===== src/rtl/load_store_aligner_pkg.sv =====
// Shared size encodings, FSM state type and helpers for load_store_aligner.
package lsu_pkg;

  localparam logic [1:0] SIZE_BYTE = 2'b00;
  localparam logic [1:0] SIZE_HALF = 2'b01;
  localparam logic [1:0] SIZE_WORD = 2'b10;

  typedef enum logic [1:0] {
    IDLE  = 2'b00,
    RWAIT = 2'b01,
    RESP  = 2'b10
  } state_e;

  // Encoding 2'b11 behaves exactly like a word access.
  function automatic logic [1:0] norm_size(input logic [1:0] size);
    return (size == 2'b11) ? SIZE_WORD : size;
  endfunction

endpackage


===== src/rtl/load_store_aligner_if.sv =====
// Request/response handshake plus word-addressed memory port of the aligner.
interface load_store_aligner_if #(
  parameter int ADDR_W = 30
);
  logic              req_valid;
  logic              req_ready;
  logic              req_we;
  logic [1:0]        req_size;
  logic              req_signed;
  logic [31:0]       req_addr;
  logic [31:0]       req_wdata;
  logic              resp_valid;
  logic [31:0]       resp_rdata;
  logic              resp_err;
  logic              mem_en;
  logic              mem_we;
  logic [ADDR_W-1:0] mem_addr;
  logic [31:0]       mem_wdata;
  logic [31:0]       mem_rdata;

  modport slave (
    input  req_valid, req_we, req_size, req_signed, req_addr, req_wdata, mem_rdata,
    output req_ready, resp_valid, resp_rdata, resp_err,
    output mem_en, mem_we, mem_addr, mem_wdata
  );

  modport master (
    output req_valid, req_we, req_size, req_signed, req_addr, req_wdata, mem_rdata,
    input  req_ready, resp_valid, resp_rdata, resp_err,
    input  mem_en, mem_we, mem_addr, mem_wdata
  );
endinterface


===== src/rtl/load_store_aligner_extend.sv =====
// load_extend: picks the addressed little-endian lane out of a word and
// sign- or zero-extends it to 32 bits; word accesses pass straight through.
module load_extend
  import lsu_pkg::*;
(
  input  logic [31:0] word,
  input  logic [1:0]  offset,
  input  logic [1:0]  size,
  input  logic        is_signed,
  output logic [31:0] result
);

  logic signed [7:0]  byte_lane;
  logic signed [15:0] half_lane;

  always_comb begin
    byte_lane = word[{offset, 3'b000} +: 8];
    half_lane = offset[1] ? word[31:16] : word[15:0];
    result    = word;
    case (size)
      SIZE_BYTE: result = is_signed ? {{24{byte_lane[7]}}, byte_lane}
                                    : {24'b0, byte_lane};
      SIZE_HALF: result = is_signed ? {{16{half_lane[15]}}, half_lane}
                                    : {16'b0, half_lane};
      default:   result = word;
    endcase
  end

endmodule


===== src/rtl/load_store_aligner.sv =====
// Byte-addressed load/store front end onto a word-addressed memory with
// read-modify-write sub-word stores. Optional MISALIGN_TRAP_EN traps misaligned accesses.
module load_store_aligner
  import lsu_pkg::*;
#(
  parameter int ADDR_W = 30
) (
  input  logic                 clk,
  input  logic                 reset,
  load_store_aligner_if.slave  bus
);

  state_e            state, state_nxt;

  logic              lat_we;
  logic              lat_signed;
  logic [1:0]        lat_size;
  logic [1:0]        lat_off;
  logic [31:0]       lat_wdata;
  logic [ADDR_W-1:0] addr_q;
  logic [31:0]       wdata_q;
  logic [31:0]       rdata_q;
  logic              err_q;

  logic [1:0]        size_n;
  logic              misaligned;
  logic              accept;
  logic              store_word;
  logic [31:0]       ext_data;
  logic [31:0]       merged;
  logic              mem_en_c;
  logic              mem_we_c;
  logic [ADDR_W-1:0] mem_addr_c;
  logic [31:0]       mem_wdata_c;

  // Replace only the addressed byte or halfword lane of the read word.
  function automatic logic [31:0] merge_lane(input logic [31:0] old_word,
                                             input logic [31:0] st_data,
                                             input logic [1:0]  size,
                                             input logic [1:0]  off);
    logic [31:0] m;
    m = old_word;
    if (size == SIZE_BYTE) begin
      m[{off, 3'b000} +: 8] = st_data[7:0];
    end else if (off[1]) begin
      m[31:16] = st_data[15:0];
    end else begin
      m[15:0] = st_data[15:0];
    end
    return m;
  endfunction

  assign size_n     = norm_size(bus.req_size);
  assign accept     = (state == IDLE) && bus.req_valid && !reset;
  assign store_word = bus.req_we && (size_n == SIZE_WORD);

`ifdef MISALIGN_TRAP_EN
  assign misaligned = ((size_n == SIZE_HALF) && bus.req_addr[0]) ||
                      ((size_n == SIZE_WORD) && (bus.req_addr[1:0] != 2'b00));
`else
  assign misaligned = 1'b0;
`endif

  load_extend u_extend (
    .word      (bus.mem_rdata),
    .offset    (lat_off),
    .size      (lat_size),
    .is_signed (lat_signed),
    .result    (ext_data)
  );

  assign merged = merge_lane(bus.mem_rdata, lat_wdata, lat_size, lat_off);

  always_comb begin
    state_nxt   = state;
    mem_en_c    = 1'b0;
    mem_we_c    = 1'b0;
    mem_addr_c  = addr_q;
    mem_wdata_c = wdata_q;
    case (state)
      IDLE: begin
        if (accept) begin
          mem_addr_c = bus.req_addr[ADDR_W+1:2];
          if (misaligned) begin
            state_nxt = RESP;
          end else if (store_word) begin
            mem_en_c    = 1'b1;
            mem_we_c    = 1'b1;
            mem_wdata_c = bus.req_wdata;
            state_nxt   = RESP;
          end else begin
            mem_en_c  = 1'b1;
            state_nxt = RWAIT;
          end
        end
      end
      RWAIT: begin
        state_nxt = RESP;
        // A reset landing here must suppress the pending merge write.
        if (lat_we && !reset) begin
          mem_en_c    = 1'b1;
          mem_we_c    = 1'b1;
          mem_wdata_c = merged;
        end
      end
      RESP:    state_nxt = IDLE;
      default: state_nxt = IDLE;
    endcase
  end

  always_ff @(posedge clk) begin
    if (reset) begin
      state   <= IDLE;
      addr_q  <= '0;
      wdata_q <= '0;
      rdata_q <= '0;
      err_q   <= 1'b0;
    end else begin
      state <= state_nxt;
      if (accept) begin
        addr_q <= bus.req_addr[ADDR_W+1:2];
        err_q  <= misaligned;
        if (misaligned || bus.req_we) begin
          rdata_q <= '0;
        end
        if (store_word && !misaligned) begin
          wdata_q <= bus.req_wdata;
        end
      end
      if (state == RWAIT) begin
        if (lat_we) begin
          wdata_q <= merged;
        end else begin
          rdata_q <= ext_data;
        end
      end
    end
  end

  // Request attributes only steer the datapath, so they carry no reset.
  always_ff @(posedge clk) begin
    if (accept) begin
      lat_we     <= bus.req_we;
      lat_size   <= size_n;
      lat_signed <= bus.req_signed;
      lat_off    <= bus.req_addr[1:0];
      lat_wdata  <= bus.req_wdata;
    end
  end

  assign bus.req_ready  = (state == IDLE);
  assign bus.resp_valid = (state == RESP);
  assign bus.resp_rdata = rdata_q;
  assign bus.resp_err   = err_q;
  assign bus.mem_en     = mem_en_c;
  assign bus.mem_we     = mem_we_c;
  assign bus.mem_addr   = mem_addr_c;
  assign bus.mem_wdata  = mem_wdata_c;

endmodule


===== src/flat_wrapper.sv =====
// flat-port wrapper written by rule: the top's interface ports become plain ports
module load_store_aligner_flat import lsu_pkg::*;
#(
  parameter int ADDR_W = 30
)
  (clk, reset, bus_req_valid, bus_req_we, bus_req_size, bus_req_signed, bus_req_addr, bus_req_wdata, bus_mem_rdata, bus_req_ready, bus_resp_valid, bus_resp_rdata, bus_resp_err, bus_mem_en, bus_mem_we, bus_mem_addr, bus_mem_wdata);
  load_store_aligner_if #(.ADDR_W(ADDR_W)) bus_i ();
  input  logic clk;
  input  logic reset;
  input wire logic [$bits(bus_i.req_valid)-1:0] bus_req_valid;
  input wire logic [$bits(bus_i.req_we)-1:0] bus_req_we;
  input wire logic [$bits(bus_i.req_size)-1:0] bus_req_size;
  input wire logic [$bits(bus_i.req_signed)-1:0] bus_req_signed;
  input wire logic [$bits(bus_i.req_addr)-1:0] bus_req_addr;
  input wire logic [$bits(bus_i.req_wdata)-1:0] bus_req_wdata;
  input wire logic [$bits(bus_i.mem_rdata)-1:0] bus_mem_rdata;
  output wire logic [$bits(bus_i.req_ready)-1:0] bus_req_ready;
  output wire logic [$bits(bus_i.resp_valid)-1:0] bus_resp_valid;
  output wire logic [$bits(bus_i.resp_rdata)-1:0] bus_resp_rdata;
  output wire logic [$bits(bus_i.resp_err)-1:0] bus_resp_err;
  output wire logic [$bits(bus_i.mem_en)-1:0] bus_mem_en;
  output wire logic [$bits(bus_i.mem_we)-1:0] bus_mem_we;
  output wire logic [$bits(bus_i.mem_addr)-1:0] bus_mem_addr;
  output wire logic [$bits(bus_i.mem_wdata)-1:0] bus_mem_wdata;
  assign bus_i.req_valid = bus_req_valid;
  assign bus_i.req_we = bus_req_we;
  assign bus_i.req_size = bus_req_size;
  assign bus_i.req_signed = bus_req_signed;
  assign bus_i.req_addr = bus_req_addr;
  assign bus_i.req_wdata = bus_req_wdata;
  assign bus_i.mem_rdata = bus_mem_rdata;
  assign bus_req_ready = bus_i.req_ready;
  assign bus_resp_valid = bus_i.resp_valid;
  assign bus_resp_rdata = bus_i.resp_rdata;
  assign bus_resp_err = bus_i.resp_err;
  assign bus_mem_en = bus_i.mem_en;
  assign bus_mem_we = bus_i.mem_we;
  assign bus_mem_addr = bus_i.mem_addr;
  assign bus_mem_wdata = bus_i.mem_wdata;
  load_store_aligner #(.ADDR_W(ADDR_W)) u_core (.clk(clk), .reset(reset), .bus(bus_i));
endmodule

===== config.mk =====
export PLATFORM = asap7
export DESIGN_NAME = load_store_aligner_flat
export DESIGN_NICKNAME = d
export VERILOG_FILES = /design/src/rtl/load_store_aligner_pkg.sv /design/src/rtl/load_store_aligner_if.sv /design/src/rtl/load_store_aligner_extend.sv /design/src/rtl/load_store_aligner.sv /design/src/flat_wrapper.sv
export SDC_FILE = /design/constraint.sdc
export NUM_CORES = 1
export LEC_CHECK = 0
export BUFFER_PORTS_ARGS = -buffer_cell BUFx2_ASAP7_75t_R
export CORE_ASPECT_RATIO = 0.9
export CORE_MARGIN = 1
export CORE_UTILIZATION = 41
export CORNER = WC
export CTS_BUF_LIST = BUFx8_ASAP7_75t_R
export CTS_CLUSTER_SIZE = 10
export DETAILED_ROUTE_END_ITERATION = 10
export GPL_TIMING_DRIVEN = 0
export PLACE_DENSITY = 0.67
export SYNTH_ARGS = -nofsm -noshare
export SYNTH_HDL_FRONTEND = slang
export SYNTH_SLANG_ARGS = --single-unit

===== constraint.sdc =====
# times in ps, capacitances in fF
create_clock -name clk -period 480 [get_ports clk]
set_clock_uncertainty 10 [all_clocks]
set_input_delay 72 -clock clk [delete_from_list [all_inputs] [get_ports clk]]
set_output_delay 72 -clock clk [all_outputs]
set_load 10 [all_outputs]

==> reports/metrics.yaml, run 1 <==
grt_first_pass_wirelength_mm: 4.46
hold_viol: 0
hpwl_mm: 2.29
overflow: 0
syn2layout_area_growth_pct: 33.6
clockBufferDepth: 2
synth.net_count: 989
fillers: 1383
fin_ws_ps: -120
cts.sinks: 118
gp_congestion: 0.600
max_freq_mhz: 1670
dieArea_um2: 323
tightest_slew_ps: 110
min_path_type: "in2reg"
layout.cells.non_filler: 1271
critPathRequiredTime_ps: 398
rsz0062_at_grt: "yes"
seq_area_frac_synth: 0.329
via_per_inst: 7.25
track_usage: 0.111
start_kind: "flop"
placedCellCount: 1196
diodes: 0
syn_area_um2: 105
hold_path_depth: 2
syn-instance-count: 886
ys.flop_type: "DFFHQNx1"
die_x_um: 18.8
setup_viol: 64
r2r_setup_slack_ps: 4
timing.final.crit_share: 1.25
num_rows: 55
cp_max_fo: 8
dr_wl_m3_mm: 1.33
wirelength_mm: 3.03
critPathArrivalTime_ps: 518
min_from: "bus_req_wdata[12]"
cts_root_buf: "BUFx8"
ant_nets: 0
wl_m2_mm: 1.14
violations: "setup timing"
core_area_um2: 249
irDropWorstVdd_mv: 1.99
wl_per_cell_um: 2.38
htree_levels: 4
final_cell_mix: "265 x BUFx2, 118 x DFFHQNx1, 108 x AO21x1"
hold_end: "u_core.lat_wdata[12]"
leakagePower_nw: 2260
cts_tree: "done"
power_density_mw_per_mm2: 5880
maxCapViolCount: 0
numPortBuffers: 200
mostFrequentLayoutCell: "BUFx2"
r2r-end: "u_core.bus.resp_rdata[19]"
maxSlewHeadroom: 0.655
route.m4.wl_um: 376
ys_ff_latch: 118
setup_tns_ps: -6003
endpoint_kind: "primary output"
via_count: 9220
drt_iter0_markers: 193
numCtsBuffers: 17
grt_max_degree: 17
io_pins: 202
rr_worst_depth: 9
initial_core_util: 0.420
clk_pin_slew_ps: 23
fin_nets: 1251
dp_slack_ps: -99.7
r2r-start: "u_core.lat_off[0]"
clk_latency_ps: 90
utilization: 0.561
slew_violations: 0
grt_pass1_vias: 8127
yosysWarnings: 1
outcome: "finished, violations left"
criticalPathCategory: "reg2out"
drc: 0
synthArstFlopShare: 0
syn_area_per_cell_um2: 0.118
layout-drive-gt1-share: 0.554
fin_area_um2: 140
drt-pass1-iter-count: 4
synth_cell_type_count: 34
die_h_um: 17.2
min_period_ps: 600
detailed_place.area_um2: 124
==> flip-flops by register name, summed over array words and instances (netlist names) <==
name	count
u_core.state	2
u_core.lat_signed	1
u_core.addr_q	30
u_core.lat_size	2
u_core.bus.resp_rdata	32
u_core.lat_wdata	16
u_core.lat_we	1
u_core.lat_off	2
u_core.wdata_q	32
==> synth_stat cells (9+ instances only) <==
library cell,n,share of area
AO21x1,131,0.11
BUFx2,121,0.084
DFFHQNx1,118,0.33
NAND2x1,73,0.061
NOR2x1,63,0.053
AND2x2,58,0.048
OA211x2,55,0.061
INVx1,54,0.023
AO32x1,49,0.055
OR2x2,30,0.025
BUFx3,19,0.016
AO22x1,18,0.023
OAI21x1,17,0.019
OA21x2,15,0.015
BUFx6f,14,0.020
OAI22x1,9,0.013
==> cell type report <==
class	instances	area [um^2]	share of cell area
tap	110	3.21	0.0229
clock buffer	18	3.15	0.0225
buffer	145	14.0	0.100
sequential	118	34.4	0.246
clock inverter	14	0.846	0.00605
tie	1	0.0437	0.000313
inverter	57	2.60	0.0186
multi-input combinational	553	55.9	0.400
timing repair buffer	255	25.6	0.183
==> metrics by stage <==
stage	total power, W	hold WS (ps)
finish	0.000822	6.34
global route	0.000844	2.73
CTS	0.000815	5.05
detailed placement	0.000581	100
global placement	0.000580	98.4
floorplan	0.000523	74.7
==> power breakdown <==
group          leakage, nW  switching [W]  internal (W)  total, W
logic                 1870       0.000187      0.000164  0.000352
registers              316      0.0000141      0.000259  0.000273
clock network         70.0      0.0000916      0.000105  0.000197
==> layer usage <==
layer	global-route usage	vias up	part of all wire
M1	-	3500	-
M2	0.259	4807	0.38
M3	0.200	738	0.44
M4	0.0380	173	0.12
M5	0.0490	2	0.062
M6	0	0	0
M7	0	-	0
==> critical path, cell delays in order, from the launching register on <==
cell	delay [ps]
DFFHQNx1	104
NAND2x2	22
OR4x1	63
BUFx6f	36
AND2x4	37
BUFx12f	31
BUFx12f	30
NAND2x2	14
OA211x2	50
BUFx12f	33
==> cell families (layout without fill, tap and decap cells) <==
logic type	count (synthesis)	count (layout)	synth area share
AO/OA/AOI/OAI	303	303	0.308
AND/OR/NAND/NOR	249	250	0.212
buffers and inverters	215	489	0.151
flip-flops	118	118	0.329
other	1	1	0.000418
==> how the worst max path moves through the flow <==
stage | cells after the start | from | slack (ps) | end
2_1_floorplan | 7 | u_core.state[1] | -32 | u_core.addr_q[16]
3_3_place_gp | 11 | reset | -102 | bus_mem_wdata[23]
3_5_place_dp | 11 | reset | -100 | bus_mem_wdata[28]
4_1_cts | 10 | u_core.state[1] | -124 | bus_mem_wdata[28]
5_1_grt | 9 | u_core.state[1] | -134 | bus_mem_wdata[23]
6_report | 9 | u_core.state[1] | -120 | bus_mem_wdata[23]
==> repair_timing <==
| item | CTS | global route |
|---|---|---|
| endpoints found under the setup margin | 64 | 76 |
| gates cloned | 7 | 0 |
| hold buffers | 0 | 0 |
| gates resized for setup | 247 | 31 |
| pin swaps | 30 | 24 |
| setup buffers | 39 | 11 |
Power figures use the tool's default switching activity.
==> run 2, diff against run 1 <==
--- a/config.mk
+++ b/config.mk
@@ -14,7 +14,9 @@
 export CTS_CLUSTER_SIZE = 10
 export DETAILED_ROUTE_END_ITERATION = 10
 export GPL_TIMING_DRIVEN = 0
-export PLACE_DENSITY = 0.67
+export PLACE_DENSITY = 0.68
 export SYNTH_ARGS = -nofsm -noshare
 export SYNTH_HDL_FRONTEND = slang
+export SYNTH_HIERARCHICAL = 1
+export SYNTH_MINIMUM_KEEP_SIZE = 0
 export SYNTH_SLANG_ARGS = --single-unit
==> run 2 against run 1 <==
  * The flow still finishes with violations (setup timing)
  * First-iteration DRC count rose by 46%
  * Clock power rose by 12%
  * Utilization rose by 2.8 points
  * Critical path depth fell by 1
  * Sequential share of layout area barely moved
  * Synthesized area fell by 5.9%
  * Largest cell class unchanged
==> reports/metrics.yaml, run 2 <==
die_x_um: 18.3
initial_core_util: 0.414
tightest_slew_ps: 101
die_h_um: 16.7
cts.sinks: 118
dieArea_um2: 306
outcome: "finished, violations left"
power_w: 0.000836
syn2layout_area_growth_pct: 42.2
dp_slack_ps: -90.0
track_usage: 0.119
fin_ws_ps: -113
rr_worst_depth: 11
maxCapViolCount: 0
endpoint: "bus_mem_wdata[5]"
r2r-start: "u_core/lat_off[1]"
gp_congestion: 0.583
endpoint_kind: "primary output"
slew_violations: 0
seq_area_frac_synth: 0.349
leakagePower_nw: 2280
grt_max_degree: 18
power_density_mw_per_mm2: 5970
min_path_type: "in2reg"
r2r-end: "u_core/bus.resp_rdata[13]"
wl_per_cell_um: 2.56
max_stage_delay_ps: 88
placedCellCount: 1101
overflow: 0
setup_viol: 96
via_count: 9158
ant_nets: 0
ys.flop_type: "DFFHQNx1"
clk_pin_slew_ps: 24
numCtsBuffers: 17
violations: "setup timing"
fillers: 1257
r2r_setup_slack_ps: -81
cpMostUsedCell: "BUFx6f"
drc: 0
final_cell_mix: "223 x BUFx2, 118 x DFFHQNx1, 109 x AND2x2"
yosysTopAreaCell: "DFFHQNx1"
path_delay_family: "compound AO/OA/AOI/OAI gates"
cp_max_fo: 6
yosysWarnings: 34
yosysMostFrequentCell: "DFFHQNx1"
rsz0062_at_grt: "yes"
critPathArrivalTime_ps: 511
clockBufferDepth: 2
synthArstFlopShare: 0
io_pins: 202
clk_latency_ps: 90
synth_top_area_frac: 0.349
min_period_ps: 593
timing.final.crit_share: 1.24
syn-instance-count: 793
grt_pass1_vias: 8188
num_rows: 54
cts_tree: "done"
multi_input_area_um2: 57.1
cp_cell_sequence: "AND2x2 -> BUFx6f -> AO21x1 -> BUFx6f -> AO21x1 -> OA211x2 -> AO221x2 -> BUFx6f"
synthTopCellsByArea: "DFFHQNx1 35%, AND2x2 10%, AO21x1 8.4%"
syn_area_per_cell_um2: 0.124
seqCellArea_um2: 34.4
drt_iter0_markers: 281
via_per_inst: 7.54
irDropWorstVdd_mv: 2.95
layout-drive-gt1-share: 0.627
hold_viol: 0
worst-path-buf-inv: 3
mostFrequentLayoutCell: "BUFx2"
synth.net_count: 896
max_freq_mhz: 1690
cp.depth: 8
crit_slowest_cell: "DFFHQNx1"
criticalPathCategory: "reg2out"
start_kind: "flop"
numPortBuffers: 200
maxSlewHeadroom: 0.686
drt-pass1-iter-count: 5
hold_buffers: 0
layout.cells.non_filler: 1215
critPathRequiredTime_ps: 398
syn_area_um2: 98.5
htree_levels: 4
crit_start: "u_core/lat_size[0]"
grt_first_pass_wirelength_mm: 4.55
hpwl_mm: 2.24
synthTopCellsByCount: "118 x DFFHQNx1, 115 x AND2x2, 94 x AO21x1"
core_area_um2: 238
fin_nets: 1197
ys_ff_latch: 118
diodes: 0
wirelength_mm: 3.11
cts_root_buf: "BUFx8"
synth_cell_type_count: 37
==> run 2: changes by cell type after synthesis, moves of 20 or more <==
cell,before,now
NOR2x1,63,43
INVx1,54,78
AO21x1,131,94
BUFx2,121,55
AO21x2,1,32
OA211x2,55,24
AO221x1,2,35
NAND2x1,73,26
AND2x2,58,115
==> run 2: layout make-up <==
| type | count | area share |
|---|---|---|
| Timing Repair Buffer | 287 | 0.201 |
| Clock buffer | 17 | 0.0212 |
| Timing Repair inverter | 1 | 0.000729 |
| Multi-Input combinational cell | 519 | 0.407 |
| Buffer | 68 | 0.0592 |
| Tie cell | 1 | 0.000312 |
| Sequential cell | 118 | 0.246 |
| Tap cell | 108 | 0.0225 |
| Inverter | 81 | 0.0267 |
| Clock inverter | 15 | 0.0149 |
==> run 2: what timing repair did <==
item / 4_1_cts / 5_1_grt
pin swaps: 33 / 22
endpoints found under the setup margin: 96 / 96
gates resized for setup: 328 / 32
cloned: 12 / 1
setup buffers: 61 / 18
hold endpoints to repair: 0 / 0
==> run 2: worst min-delay path by stage <==
stage / cells past startpoint / startpoint / slack (ps) / endpoint
after floorplan: 2 / bus_req_we / 74 / u_core/lat_we
after global placement: 2 / u_core/lat_wdata[7] / 96 / u_core/lat_wdata[7]
after detailed placement: 2 / u_core/lat_wdata[1] / 96 / u_core/lat_wdata[1]
after CTS: 2 / bus_req_wdata[15] / 8 / u_core/lat_wdata[15]
after global routing: 2 / bus_req_wdata[15] / 4 / u_core/lat_wdata[15]
final: 2 / bus_req_wdata[15] / 10 / u_core/lat_wdata[15]
==> run 2: per-stage QoR <==
step	hold WS [ps]	util	instance area (um^2)	setup TNS, ps
after floorplan	73.8	-	99.5	-723
after global placement	95.9	0.493	117	-3437
after detailed placement	96.2	0.493	117	-3402
after CTS	7.70	0.579	138	-6456
after global routing	4.07	0.589	140	-8108
final	9.58	0.589	140	-6987
==> run 2: kinds of logic after synthesis <==
logic type	after synthesis	synth area share
buffers and inverters	156	0.105
other	1	0.000444
flip-flops	118	0.349
AO/OA/AOI/OAI	296	0.346
AND/OR/NAND/NOR	222	0.199
==> run 2: routing by layer <==
metal / vias to the layer above / wire (um) / track usage
M7: - / 0 / 0
M4: 152 / 364 / 0.0413
M5: 0 / 122 / 0.0331
M3: 759 / 1430 / 0.222
M6: 0 / 0 / 0
M2: 4829 / 1190 / 0.286
M1: 3418 / - / -
==> run 2: power breakdown <==
| group | switching (W) | leakage (nW) | internal, W |
|---|---|---|---|
| Sequential | 0.0000119 | 315 | 0.000256 |
| Clock | 0.000112 | 81.5 | 0.000109 |
| Combinational | 0.000178 | 1890 | 0.000166 |
| Total | 0.000302 | 2280 | 0.000531 |
==> run 2: worst register-to-register path: stages (launching register included) <==
cell,delay [ps]
DFFHQNx1,101
INVx2,30
BUFx3,35
BUFx6f,32
BUFx12f,29
AND2x4,25
AO21x1,35
AO32x2,78
BUFx6f,42
AO222x2,64
AO32x1,46
AND2x2,30
==> run 3, diff against run 2 <==
==> constraint.sdc (replaced) <==
# times in ps, capacitances in fF
create_clock -name clk -period 485 [get_ports clk]
set_clock_uncertainty 10 [all_clocks]
set_input_delay 72.75 -clock clk [delete_from_list [all_inputs] [get_ports clk]]
set_output_delay 72.75 -clock clk [all_outputs]
set_load 10 [all_outputs]
==> run 3 against run 2 <==
  * Design area is the same
  * The run still ends with setup timing unresolved
  * Cell count stayed put
  * Critical endpoint unchanged
  * Die area unchanged
==> reports/metrics.yaml, run 3 (synthesis results as in run 2) <==
grt_first_pass_wirelength_mm: 4.55
critPathRequiredTime_ps: 402
leakagePower_nw: 2280
setup_viol: 92
die_h_um: 16.7
critPathArrivalTime_ps: 513
gp_congestion: 0.583
cp_max_fo: 6
cts_root_buf: "BUFx8"
syn2layout_area_growth_pct: 42.2
timing.final.crit_share: 1.23
slew_violations: 0
power_w: 0.000827
drc: 0
fin_ws_ps: -110
crit_slowest_cell: "DFFHQNx1"
drt_iter0_markers: 301
final_cell_mix: "223 x BUFx2, 118 x DFFHQNx1, 109 x AND2x2"
overflow: 0
violations: "setup timing"
numPortBuffers: 200
power_density_mw_per_mm2: 5900
criticalPathCategory: "reg2out"
ant_nets: 0
tightest_slew_ps: 99.3
dieArea_um2: 306
fillers: 1257
fin_nets: 1197
wirelength_mm: 3.12
endpoint_kind: "primary output"
wl_per_cell_um: 2.57
num_rows: 54
start_kind: "flop"
min_path_type: "in2reg"
diodes: 0
maxSlewHeadroom: 0.690
cp_cell_sequence: "AND2x2 -> BUFx6f -> AO21x1 -> BUFx6f -> AO21x1 -> OA211x2 -> AO221x2 -> BUFx6f"
grt_max_degree: 18
hold_viol: 0
hpwl_mm: 2.24
outcome: "finished, violations left"
drt-pass1-iter-count: 4
mostFrequentLayoutCell: "BUFx2"
layout.cells.non_filler: 1215
irDropWorstVdd_mv: 2.91
cts.sinks: 118
via_count: 9093
setup_tns_ps: -6607
io_pins: 202
clockBufferDepth: 2
path_delay_family: "compound AO/OA/AOI/OAI gates"
worst-path-buf-inv: 3
core_area_um2: 238
grt_pass1_vias: 8188
clk_latency_ps: 91
max_freq_mhz: 1680
layout-drive-gt1-share: 0.627
die_x_um: 18.3
rsz0062_at_grt: "yes"
placedCellCount: 1101
max_stage_delay_ps: 88
cpMostUsedCell: "BUFx6f"
htree_levels: 4
clk_pin_slew_ps: 24
min_period_ps: 595
via_per_inst: 7.48
maxCapViolCount: 0
numCtsBuffers: 17
initial_core_util: 0.414
cts_tree: "done"
track_usage: 0.119
hold_buffers: 0
==> run 3: cell counts in the layout (fill, tap and decap cells not counted) <==
No cell type changed its count.
==> run 3: timing repair <==
action,in CTS,in global routing
cloned,12,1
endpoints found under the setup margin,96,96
setup buffers,61,18
pin swaps,33,23
gates resized for setup,327,33
==> run 3: path summary, 6_finish.rpt <==
path         slack [ps]                 from  cells after the start                         to
max                -110   u_core/lat_size[0]                      8           bus_mem_wdata[5]
min                  10    bus_req_wdata[15]                      2       u_core/lat_wdata[15]
max reg2reg         -77    u_core/lat_off[1]                     11  u_core/bus.resp_rdata[13]
min reg2reg          99  u_core/lat_wdata[7]                      2        u_core/lat_wdata[7]
==> run 3: worst register-to-register path, stage by stage, from the launching register on <==
cell and delay, ps:
DFFHQNx1 101, INVx2 30, BUFx3 35, BUFx6f 32, BUFx12f 29, AND2x4 25
AO21x1 35, AO32x2 77, BUFx6f 42, AO222x2 64, AO32x1 46, AND2x2 30
==> run 3: cell type report <==
| class | count | area [um^2] | share of cell area |
|---|---|---|---|
| Clock inverter | 15 | 2.08 | 0.0149 |
| Buffer | 68 | 8.30 | 0.0592 |
| Timing Repair Buffer | 287 | 28.2 | 0.201 |
| Tie cell | 1 | 0.0437 | 0.000312 |
| Timing Repair inverter | 1 | 0.102 | 0.000729 |
| Sequential cell | 118 | 34.4 | 0.246 |
| Clock buffer | 17 | 2.97 | 0.0212 |
| Multi-Input combinational cell | 519 | 57.1 | 0.407 |
| Tap cell | 108 | 3.15 | 0.0225 |
| Inverter | 81 | 3.73 | 0.0267 |
==> run 3: stage by stage <==
step | util | hold WS [ps] | setup slack, ps | area (um^2)
finish | 0.589 | 10.1 | -110 | 140
floorplan | - | 74.5 | -38.1 | 99.5
global route | 0.589 | 4.82 | -119 | 140
CTS | 0.579 | 8.45 | -103 | 138
detailed placement | 0.493 | 96.2 | -85.0 | 117
global placement | 0.493 | 95.9 | -87.6 | 117
==> run 3: power by group <==
part	total (W)	internal, W	leakage (nW)	switching (W)
Clock	0.000219	0.000108	81.5	0.000111
Combinational	0.000342	0.000164	1890	0.000176
Sequential	0.000266	0.000254	315	0.0000117
Total	0.000827	0.000526	2280	0.000299
==> run 3: per-layer routing <==
metal  routed length, um  part of all wire  GRT usage
M7                     0                 0          0
M2                  1190              0.38      0.286
M3                  1430              0.46      0.222
M5                   122             0.039     0.0331
M4                   376              0.12     0.0413
M6                     0                 0          0
